<file path="src/rtl/microprocesador_equipo_n.sv">
// microprocesador_equipo_n
//   Single-cycle 8-bit CPU core of the microUAZ8 system. It executes one 9-bit
//   instruction per clock from an external instruction ROM. It holds an 8-bit PC
//   and eight 8-bit general-purpose registers (R0..R7, all writable), and it
//   accesses an external data RAM through separate address, read and write buses.
//
//   Instruction format: opcode [8:6], field A [5:3], field B [2:0]
//     000 LD  : R[A] <= Datain_Bus, address = R[B]
//     001 ST  : address = R[A], write data = R[B], LE = 1
//     010 ADD : R[A] <= R[A] + R[B]   (carry discarded)
//     011 SUB : R[A] <= R[A] - R[B]   (two's-complement wrap)
//     100 AND / 101 OR / 110 XOR : R[A] <= R[A] op R[B]
//     111 JMP : PC <= {2'b00, A, B}
//   Every instruction other than JMP advances the PC by one, wrapping at 0xFF.
//
// Ports
//   Clk                      in   system clock, rising edge
//   Rst                      in   asynchronous reset, active low
//   Instruction[8:0]         in   current instruction word
//   Datain_Bus[7:0]          in   data-memory read data
//   Address_Instruction_Bus  out  instruction address (the PC)
//   Addres_Data_Bus[7:0]     out  data-memory address (LD/ST only, otherwise 0)
//   DataOut_Bus[7:0]         out  data-memory write data (ST only, otherwise 0)
//   LE                       out  data-memory write enable (ST only)

module microprocesador_equipo_n (
  input  logic       Clk,
  input  logic       Rst,
  input  logic [8:0] Instruction,
  input  logic [7:0] Datain_Bus,
  output logic [7:0] Address_Instruction_Bus,
  output logic [7:0] Addres_Data_Bus,
  output logic [7:0] DataOut_Bus,
  output logic       LE
);

  typedef enum logic [2:0] {
    OP_LD  = 3'b000,
    OP_ST  = 3'b001,
    OP_ADD = 3'b010,
    OP_SUB = 3'b011,
    OP_AND = 3'b100,
    OP_OR  = 3'b101,
    OP_XOR = 3'b110,
    OP_JMP = 3'b111
  } opcode_t;

  opcode_t    opcode;
  logic [2:0] field_a;
  logic [2:0] field_b;

  logic [7:0] pc;
  logic [7:0] regs [0:7];

  logic [7:0] ra;
  logic [7:0] rb;
  logic       reg_we;
  logic [7:0] reg_wdata;
  logic [7:0] pc_next;

  logic [7:0] data_addr;
  logic [7:0] data_out;
  logic       write_en;

  assign opcode  = opcode_t'(Instruction[8:6]);
  assign field_a = Instruction[5:3];
  assign field_b = Instruction[2:0];

  // Operands are read before the edge, so A = B cases naturally see old values.
  assign ra = regs[field_a];
  assign rb = regs[field_b];

  always_comb begin
    reg_we    = 1'b1;
    reg_wdata = '0;
    pc_next   = pc + 8'd1;
    data_addr = '0;
    data_out  = '0;
    write_en  = 1'b0;

    unique case (opcode)
      OP_LD: begin
        data_addr = rb;
        reg_wdata = Datain_Bus;
      end
      OP_ST: begin
        reg_we    = 1'b0;
        data_addr = ra;
        data_out  = rb;
        write_en  = 1'b1;
      end
      OP_ADD: reg_wdata = ra + rb;
      OP_SUB: reg_wdata = ra - rb;
      OP_AND: reg_wdata = ra & rb;
      OP_OR:  reg_wdata = ra | rb;
      OP_XOR: reg_wdata = ra ^ rb;
      OP_JMP: begin
        reg_we  = 1'b0;
        pc_next = {2'b00, field_a, field_b};
      end
      default: reg_we = 1'b0;
    endcase
  end

  always_ff @(posedge Clk or negedge Rst) begin
    if (!Rst) begin
      pc <= '0;
      for (int unsigned i = 0; i < 8; i++) begin
        regs[i] <= '0;
      end
    end else begin
      pc <= pc_next;
      if (reg_we) begin
        regs[field_a] <= reg_wdata;
      end
    end
  end

  // Memory-side outputs are combinational from the instruction, so they are
  // forced quiet while reset is held (a ST present during reset must not write).
  assign Address_Instruction_Bus = pc;
  assign Addres_Data_Bus         = Rst ? data_addr : '0;
  assign DataOut_Bus             = Rst ? data_out  : '0;
  assign LE                      = Rst & write_en;

endmodule

</file>
<file path="config.mk">
export PLATFORM = ihp-sg13g2
export DESIGN_NAME = microprocesador_equipo_n
export DESIGN_NICKNAME = d
export VERILOG_FILES = /design/src/rtl/microprocesador_equipo_n.sv
export SDC_FILE = /design/constraint.sdc
export NUM_CORES = 1
export LEC_CHECK = 0
export ABC_CLOCK_PERIOD_IN_PS = 2450
export BUFFER_PORTS_ARGS = -buffer_cell sg13g2_buf_2
export CORE_MARGIN = 20
export CORE_UTILIZATION = 30
export DETAILED_ROUTE_END_ITERATION = 10
export HOLD_SLACK_MARGIN = 0.03
export PLACE_DENSITY = 0.55
export SLEW_MARGIN = 15
export SYNTH_ARGS = -nofsm -noshare
export SYNTH_HDL_FRONTEND = slang
export SYNTH_SLANG_ARGS = --single-unit
</file>
<file path="constraint.sdc">
create_clock -name Clk -period 2.45 [get_ports Clk]
set_input_delay 0.3675 -clock Clk [delete_from_list [all_inputs] [get_ports Clk]]
set_output_delay 0.3675 -clock Clk [all_outputs]
set_load 0.05 [all_outputs]
</file>
Yosys cells after proc, flatten, opt, wreduce, memory -nomap -nowiden
Cells that the tools add are included.
Cells by class
  $add $sub $neg: 3
  magnitude comparators: 3
  equal/unequal tests: 7
  muxes and demuxes: 16
  bitwise operators: 6
  reductions and logical operators: 3
Operators by type and width (number)
  $mux W8: 9
  $bwmux W64: 1
  $bmux W8 S3: 2
  $pmux W8 S6: 1
  $demux W8 S3: 1
  $pmux W8 S2: 1
  $eq A3 B3 Y1 const B: 4
  $add A8 B1 Y8 const B: 1
  $add A8 B8 Y8: 1
  $and A8 B8 Y8: 1
  $ge A4 B4 Y1 const B: 2
  $not A3 Y4: 2
  $or A8 B8 Y8: 1
  $sub A8 B8 Y8: 1
  $xor A8 B8 Y8: 1
  $eq A3 B2 Y1 const B: 2
  $lt A4 B1 Y1 const B: 1
  $eq A3 B1 Y1 const B: 1
  $logic_not A3 Y1: 1
  $reduce_or A2 Y1: 1
  $and A1 B1 Y1: 1
  $logic_and A1 B1 Y1: 1
  $mux W1: 1
Storage, ports and cells
  register bits: 72
  input port bits: 19
  output and inout bits: 25
  word-level logic and storage cells: 47

Depth between registers and ports, before layout
Gate-level depths: netlist of the first run.
  depth in word-level cells: 7
  mapped depth: 15
  mapped depth without buffers: 11

Worst setup path before layout of the first run
No wires, ideal clock.
  path type: input-to-reg
  start: in Instruction[0]
  end: reg regs[15] in the netlist's numbering
  library setup time: 132 ps
  arrival: 2209 ps
  required time: 2318 ps
  slack: 109 ps
  cell stages on the path: 14
  buffers on the path: 3
  cell sequence: buf_16 buf_16 mux4_1 mux2_2 buf_8 o21ai_1 xor2_1 nand2_2 a221oi_1 o21ai_1 a221oi_1 a21oi_1 nor4_2 a21oi_1
On the way
  cells in the longest elaborated chain, start to end: 7
  elaborated cells on any way between the ends: 11
  those cells by class: 2 x add/sub; 5 x mux; 4 x bitwise
RTL lines
  start: declaration: RTL line 29  | input logic [8:0] Instruction,
  $not A3 Y4 (not written as such) (*): RTL line 71  | assign rb = regs[field_b];
  $bmux W8 S3 (*): RTL line 71
  $mux W8 (not written as such) (*) (2 in a row): RTL line 71
  $sub A8 B8 Y8, or another cell as far along: RTL line 93  | OP_SUB: reg_wdata = ra - rb;
  $pmux W8 S6 (*): RTL line 81  | unique case (opcode)
  $bwmux W64 (*): RTL line 114  | regs[field_a] <= reg_wdata;
  end signal: indexed assignment: RTL line 114
  end: declaration: RTL line 53  | logic [7:0] regs [0:7];
Every way passes the cells marked *; elsewhere a longest branch is shown, timed or not. The select of a mux whose other input is x is not followed.
A chain may end at the register's enable or synchronous reset.

Final worst setup path of the first run
  start: in Instruction[0]
  end: reg regs[6] in the netlist's numbering
Same word-level chain as after synthesis.

==> results of run 1 <==
==> report_power, final <==
group | switching [W] | total (W) | internal [W]
logic | 0.00121 | 0.00235 | 0.00114
clock network | 0.000416 | 0.00140 | 0.000985
registers | 0.000281 | 0.00259 | 0.00231
total | 0.00190 | 0.00633 | 0.00443
==> sequential cells by signal, indices dropped and copies added, names as in the netlist <==
signal                   count
regs                        64
Address_Instruction_Bus      8
==> per-stage QoR <==
step                area, um2  hold slack, ns  setup TNS, ns
floorplan                8930           0.272              0
global placement         9740           0.289         -0.434
detailed placement       9740           0.306          -1.15
CTS                     10500           0.312              0
global route            10500           0.328              0
finish                  10500           0.315              0
==> worst register-to-register path: cells and delay by family (launching register included) <==
family | cells | stage delay, ns
buf+inv | 3 | 0.33
mux | 3 | 0.51
compound gates | 2 | 0.14
xor+xnor | 2 | 0.33
flops | 1 | 0.19
simple gates | 4 | 0.50
==> layout by cell type, fill, tap and decap left out, drive strengths merged <==
cell type / n
nand2b: 2
inv: 26
dfrbpq: 72
o21ai: 32
nor2b: 6
or2: 2
mux4: 22
mux2: 68
xnor2: 25
nand3b: 8
nor3: 10
nand4: 4
nor2: 43
or4: 1
nand2: 42
and2: 10
or3: 1
nor4: 3
a21o: 7
nand3: 14
a21oi: 36
buf: 163
xor2: 10
a22oi: 16
a221oi: 10
==> routing by layer <==
metal | part of all wire | vias up | GRT usage
Metal2 | 0.51 | 2035 | 0.148
Metal4 | 0.042 | 0 | 0.00207
Metal5 | 0 | - | 0
Metal3 | 0.45 | 121 | 0.0958
Metal1 | - | 2139 | -
==> final timing paths <==
path                            end
max                         regs[6]
min                        regs[44]
max reg2reg                 regs[6]
min reg2reg                regs[44]
max in group asynchronous   regs[3]
min in group asynchronous  regs[54]
==> final cells by class <==
cell class                      count  area [um2]  share of cell area
Sequential cell                    72        3530               0.335
Multi-Input combinational cell    372        4860               0.461
Timing Repair Buffer              146        1250               0.119
Clock inverter                      8        43.5             0.00414
Clock buffer                       17         749              0.0712
Inverter                           18        98.0             0.00930
==> cells by family (layout without fill, tap and decap cells) <==
| family | Yosys count | in the layout | synth area share |
|---|---|---|---|
| AO/OA/AOI/OAI | 101 | 101 | 0.115 |
| XOR/XNOR | 35 | 35 | 0.0569 |
| buffers and inverters | 61 | 189 | 0.0611 |
| flip-flops | 72 | 72 | 0.395 |
| multiplexers | 90 | 90 | 0.232 |
| AND/OR/NAND/NOR | 146 | 146 | 0.140 |
==> results.toml, run 1 <==
[placement]
place_inst = 608
hpwl_um = 15800
place.gp.congestion = 0.502
dpl_worst_slack_ns = -0.0893
io_buffers = 43

[setup_path]
critical_path_arrival_ns = 2.41
timing.critical_path.buf_inv = 4
worstSetupPathType = "in -> reg"
crit_start = "Instruction[0]"
cp_top_family = "multiplexers"
critPathMaxStageDelay_ns = 0.25
crit_path_max_fanout = 8
crit_path_end_kind = "flop"
cp_num_cells = 15
reg2reg_slack_ns = 0.31
reg2reg_depth = 14
cp_cell_sequence = "buf_2, buf_1, mux4_1, mux2_1, nor4_2, buf_1, nor2_1, xnor2_1, nand2_1, a221oi_1, nor4_1, xnor2_1, o21ai_1, buf_2, mux2_1"
cp-start-kind = "primary input"
cp_slowest_cell = "mux4_1"
reg2reg_from = "regs[33]"
worstPathRequired_ns = 2.62

[cells_and_area]
fin_nets = 646
layout.cells.non_filler = 633
nFillCells = 1814
area_growth_pct = 17.9
final_core_util = 0.367
drive_above_1_share = 0.128
diodes = 0

[synth]
synth_area_leader_cell = "dfrbpq_1"
ys_ff_latch = 72
synth_area_mm2 = 0.00893
synth.avg_cell_area_um2 = 17.7
syn_inst = 505
ys.flop_type = "dfrbpq_1"
synth.top_cell.area_share = 0.395
ys_seq_area_frac = 0.395
synth.most_common_cell = "dfrbpq_1"
syn_nets = 524
synth_cell_types = 33
ys_warn_count = 1
yosys-top-cells-area = "dfrbpq_1, mux2_1, mux4_1"
yosys-top-cells-count = "dfrbpq_1, mux2_1, nor2_1"

[timing]
hold_viol_final = 0
slew_headroom = 0.829
tightest_slew_ns = 0.429
setup-violations-final = 0
slew_violations = 0
fanout_violations = 1
post-route-period-util = 0.914
fmax_mhz = 447
skew_ns = 0.00504
rsz0062_at_grt = "false"
layout_setup_ws_ns = 0.211
finalCriticalPeriod_ns = 2.24

[floorplan]
dieArea_mm2 = 0.0452
dieWidth_um = 213
start_util = 0.312
ios = 44
tap_cells = 0
fp.dieH_um = 213
rows = 44
core_mm2 = 0.0287

[clocking]
cts_tree = "built"
cts.root.buffer_cell = "buf_8"
h-tree-depth = 4
hold_buffers = 0
cts_sinks = 72
clkTransAtPathRegs_ns = 0.03
post_cts.repair.setup_buffers = 0
clk_latency_ns = 0.29
cts_resized = 0
cts_made_buffers = 17
clk_path_buf_depth = 2

[route]
routed-wl-metal3_um = 9010
num_vias = 4295
via_per_inst = 6.79
first_pass_iters = 4
metal4WireLength_um = 843
drt_iter0_drc = 211
routed_wl_um = 20100
wl_metal2_um = 10200
drtAntennaViolNets = 0
post_drt_wl_per_cell_um = 31.7
post-route-drc-count = 0

[worst_hold_path]
holdPathStages = 2
hold_path.class = "reg -> reg"
hold_start = "regs[44]"

[run_status]
status = "complete, but fails checks"
violations = "fanout limit"

[global_routing]
grt_max_degree = 17
grt_pass1_wl_um = 30500
track_usage = 0.0599
grt_pass1_vias = 4476
antenna_found_initial = 0
grt_overflow = 0

[power]
p_leak_nw = 1200
p_per_area_mw_per_mm2 = 601
vdd_ir_drop_max_uv = 4010
p_total_w = 0.00633

[flow_run]
maxCapViolations = 0
(Power assumes the default switching activity.)
==> run 2, diff against run 1 <==
--- a/config.mk
+++ b/config.mk
@@ -7,11 +7,13 @@
 export LEC_CHECK = 0
 export ABC_CLOCK_PERIOD_IN_PS = 2450
 export BUFFER_PORTS_ARGS = -buffer_cell sg13g2_buf_2
+export CELL_PAD_IN_SITES_DETAIL_PLACEMENT = 1
+export CELL_PAD_IN_SITES_GLOBAL_PLACEMENT = 1
 export CORE_MARGIN = 20
 export CORE_UTILIZATION = 30
 export DETAILED_ROUTE_END_ITERATION = 10
 export HOLD_SLACK_MARGIN = 0.03
-export PLACE_DENSITY = 0.55
+export PLACE_DENSITY = 0.64
 export SLEW_MARGIN = 15
 export SYNTH_ARGS = -nofsm -noshare
 export SYNTH_HDL_FRONTEND = slang
==> results.toml, run 2 (synthesis gave the netlist of run 1 again) <==
[global_routing]
grt_overflow = 0
grt_use_metal4 = 0.000296
metal2_usage = 0.174
use_metal3 = 0.0924
grt_pass1_vias = 4579
grt_pass1_wl_um = 32800
grt_max_degree = 17
track_usage = 0.0643
top_usage_layer = "Metal2"
antenna_found_initial = 0

[route]
via_per_inst = 6.77
drtAntennaViolNets = 0
first_pass_iters = 4
post_drt_wl_per_cell_um = 34.2
routed_wl_um = 21400
num_vias = 4238
post-route-drc-count = 0
drt_iter0_drc = 229

[clocking]
post_cts.repair.setup_buffers = 0
clk_latency_ns = 0.30
clkTransAtPathRegs_ns = 0.03
hold_buffers = 0
cts_resized = 0
clk_path_buf_depth = 2
cts.root.buffer_cell = "buf_8"
cts_tree = "built"
h-tree-depth = 4
cts_sinks = 72
cts_made_buffers = 17

[setup_path]
cp_slowest_cell = "a221oi_1"
worstPathRequired_ns = 2.60
timing.critical_path.buf_inv = 3
cp_top_family = "compound AO/OA/AOI/OAI gates"
crit_path_end_kind = "flop"
reg2reg_depth = 12
worstSetupPathType = "in -> reg"
cp_cell_sequence = "buf_2, buf_8, mux4_1, mux2_1, o21ai_1, xor2_1, nand2_2, a221oi_1, o21ai_1, a221oi_1, a21oi_1, nor4_2, buf_8, a21oi_1"
critPathMaxStageDelay_ns = 0.25
crit_start = "Instruction[0]"
cp-start-kind = "primary input"
reg2reg_slack_ns = 0.25
critical_path_arrival_ns = 2.42
reg2reg_from = "regs[1]"
crit_path_max_fanout = 8
r2r_end = "regs[47]"

[floorplan]
core_mm2 = 0.0287
ios = 44
dieWidth_um = 213
tap_cells = 0
fp.dieH_um = 213
rows = 44
dieArea_mm2 = 0.0452
start_util = 0.312

[placement]
place_inst = 601
hpwl_um = 16700
dpl_worst_slack_ns = -0.149
dpl_cell_area_mm2 = 0.00971
place.gp.congestion = 0.469
io_buffers = 43

[run_status]
status = "complete, but fails checks"
violations = "fanout limit"

[cells_and_area]
drive_above_1_share = 0.125
largest_reg_flops = 64
area_growth_pct = 17.5
diodes = 0
final_area_mm2 = 0.0105
fin_nets = 639
final_core_util = 0.366
layout_common_cells = "buf_1, dfrbpq_1, mux2_1"
layout.cells.non_filler = 626
layout_commonest_cell = "buf_1"
regMostFlops = "regs"

[timing]
setup_tns_ns = 0
slew_violations = 0
skew_ns = 0.00662
finalCriticalPeriod_ns = 2.27
setup-violations-final = 0
post-route-period-util = 0.928
fanout_violations = 1
slew_headroom = 0.800
layout_setup_ws_ns = 0.177
hold_viol_final = 0
fmax_mhz = 440
tightest_slew_ns = 0.502
rsz0062_at_grt = "false"

[power]
p_leak_nw = 1150
p_per_area_mw_per_mm2 = 605
vdd_ir_drop_max_uv = 6360

[worst_hold_path]
min_to = "regs[60]"
hold_start = "regs[60]"
hold_path.class = "reg -> reg"
holdPathStages = 2

[flow_run]
maxCapViolations = 0
[run 2: cell types whose count changed in the layout (fill, tap and decap cells not counted)]
cell   previous run  this run
buf_2            53        47
buf_1            87        83
buf_4             0         2
buf_8             7         8
[run 2: report_power, final]
| part | switching [W] | internal (W) |
|---|---|---|
| sequential | 0.000281 | 0.00231 |
| clock | 0.000412 | 0.000986 |
| combinational | 0.00125 | 0.00112 |
[run 2: stage by stage]
step                hold WS (ns)  power, W
detailed placement         0.299   0.00495
global route               0.326   0.00670
CTS                        0.307   0.00637
floorplan                  0.272   0.00417
finish                     0.308   0.00636
global placement           0.290   0.00484
[run 2: final cells by class]
cell class | count | area (um2)
fillers | 1991 | 18200
repair buffers | 139 | 1220
inverters | 18 | 98.0
clock inverters | 8 | 43.5
flip-flops and latches | 72 | 3530
multi-input cells | 372 | 4860
clock buffers | 17 | 749
[run 2: worst max path at each step]
stage | end | slack [ns] | cells after the start
2_1_floorplan | regs[15] | 0.11 | 14
3_3_place_gp | regs[47] | -0.05 | 14
3_5_place_dp | regs[62] | -0.15 | 15
4_1_cts | Addres_Data_Bus[4] | 0.13 | 11
5_1_grt | regs[62] | 0.006 | 15
6_report | regs[47] | 0.18 | 14
[run 2: worst reg2reg max path: stages, from the launching register on]
cell and delay, ns:
dfrbpq_1 0.20, mux4_1 0.21, mux2_1 0.20, o21ai_1 0.14, xor2_1 0.17, nand2_2 0.08, a221oi_1 0.25, o21ai_1 0.15
a221oi_1 0.20, a21oi_1 0.09, nor4_2 0.18, buf_8 0.12, a21oi_1 0.08
[run 2: metal layers]
layer	up-vias	wire length (um)
Metal1	2120	-
Metal2	2043	12400
Metal3	75	8670
Metal4	0	286
Metal5	-	0
==> run 3, diff against run 2 <==
--- a/config.mk
+++ b/config.mk
@@ -13,7 +13,7 @@
 export CORE_UTILIZATION = 30
 export DETAILED_ROUTE_END_ITERATION = 10
 export HOLD_SLACK_MARGIN = 0.03
-export PLACE_DENSITY = 0.64
+export PLACE_DENSITY_LB_ADDON = 0.05
 export SLEW_MARGIN = 15
 export SYNTH_ARGS = -nofsm -noshare
 export SYNTH_HDL_FRONTEND = slang
==> results.toml, run 3 (synthesis gave the netlist of run 1 again) <==
[route]
drtAntennaViolNets = 0
wl_metal2_um = 11900
drt_iter0_drc = 157
metal4WireLength_um = 112
post_drt_wl_per_cell_um = 35.5
via_per_inst = 6.61
first_pass_iters = 4
num_vias = 4160
post-route-drc-count = 0
routed_wl_um = 22300
routed-wl-metal3_um = 10400

[placement]
place.gp.congestion = 0.479
hpwl_um = 17300
dpl_worst_slack_ns = -0.111
io_buffers = 43
dpl_cell_area_mm2 = 0.00982

[global_routing]
grt_pass1_wl_um = 34200
grt_overflow = 0
track_usage = 0.0682
grt_max_degree = 17
antenna_found_initial = 0
grt_pass1_vias = 4626

[timing]
tightest_slew_ns = 0.477
setup-violations-final = 0
holdWs_ns = 0.303
fmax_mhz = 450
setup_tns_ns = 0
hold_viol_final = 0
finalCriticalPeriod_ns = 2.22
post-route-period-util = 0.907
rsz0062_at_grt = "false"
slew_violations = 0
slew_headroom = 0.810
fanout_violations = 1
skew_ns = 0.00480
layout_setup_ws_ns = 0.227

[floorplan]
rows = 44
tap_cells = 0
start_util = 0.312
fp.dieH_um = 213
dieArea_mm2 = 0.0452
core_mm2 = 0.0287
dieWidth_um = 213
ios = 44

[clocking]
cts_made_buffers = 17
cts_resized = 0
clkTransAtPathRegs_ns = 0.03
post_cts.repair.setup_buffers = 0
hold_buffers = 0
cts_sinks = 72
cts_tree = "built"
cts.root.buffer_cell = "buf_8"
clk_latency_ns = 0.30
clk_path_buf_depth = 2
h-tree-depth = 4

[power]
combPwrFrac = 0.373
p_per_area_mw_per_mm2 = 599
p_total_w = 0.00635
vdd_ir_drop_max_uv = 6490
power_frac_clock = 0.222
power_switching_w = 0.00193
p_leak_nw = 1150
intPower_w = 0.00442
seq_power_share = 0.406
swShare = 0.304

[setup_path]
critical_path_arrival_ns = 2.40
worstPathRequired_ns = 2.63
cp_cell_sequence = "buf_2, buf_8, mux4_1, mux2_1, buf_1, nand4_1, nand3b_1, a221oi_1, o21ai_1, a21oi_1, xnor2_1, o21ai_1, buf_8, mux2_1"
reg2reg_depth = 12
critPathMaxStageDelay_ns = 0.26
worstSetupPathType = "in -> reg"
crit_path_max_fanout = 8
cp_slowest_cell = "a221oi_1"
crit_path_end_kind = "flop"
cp-start-kind = "primary input"

[worst_hold_path]
hold_path.class = "reg -> reg"
holdPathStages = 2

[cells_and_area]
diodes = 0
multi_input_area_mm2 = 0.00486
fin_nets = 642
regArea_mm2 = 0.00353
regMostFlops = "regs"
layout_commonest_cell = "buf_1"
largest_reg_flops = 64
nFillCells = 1976
area_growth_pct = 18.8
layout_common_cells = "buf_1, dfrbpq_1, mux2_1"
final_area_mm2 = 0.0106
drive_above_1_share = 0.135

[run_status]
violations = "fanout limit"
status = "complete, but fails checks"

[flow_run]
maxCapViolations = 0
## run 3: cell types whose count changed in the layout (fill, tap and decap cells not counted)
cell and delta:
buf_1 -4, buf_4 +3, buf_8 +4
## run 3: critical path, delay by kind of cell
family	cells	cell delay, ns
multiplexers	3	0.53
buffers and inverters	4	0.47
AND/OR/NAND/NOR	2	0.22
AO/OA/AOI/OAI	4	0.69
XOR/XNOR	1	0.10
## run 3: per-stage QoR
| step | util | cells |
|---|---|---|
| CTS | 0.370 | 629 |
| floorplan | - | 505 |
| finish | 0.370 | 629 |
| global placement | 0.342 | 604 |
| detailed placement | 0.342 | 604 |
| global route | 0.370 | 629 |
## run 3: per-layer routing
layer / up-vias / GRT usage / part of all wire
Metal1: 2136 / - / -
Metal2: 1999 / 0.166 / 0.53
Metal3: 25 / 0.112 / 0.46
Metal4: 0 / 0.000690 / 0.0050
Metal5: - / 0 / 0
## run 3: layout make-up
class	instances	area share
clock inverter	8	0.00410
multi-input combinational	372	0.458
sequential	72	0.332
inverter	18	0.00924
clock buffer	17	0.0706
timing repair buffer	142	0.126
## run 3: worst paths after layout
path | endpoint | start | slack [ns]
max | regs[5] | Instruction[0] | 0.23
max reg2reg | regs[5] | regs[9] | 0.32
min reg2reg | regs[12] | regs[12] | 0.30
max in group asynchronous | regs[54] | Rst | 1.34
min in group asynchronous | regs[34] | Rst | 0.34
min | regs[12] | regs[12] | 0.30
## run 3: power by group through the flow
stage	clock [W]	combinational (W)	sequential, W
after floorplan	0	0.00160	0.00257
after global placement	0	0.00233	0.00259
after detailed placement	0	0.00237	0.00259
after CTS	0.00143	0.00239	0.00258
after global routing	0.00148	0.00261	0.00263
final	0.00141	0.00237	0.00258
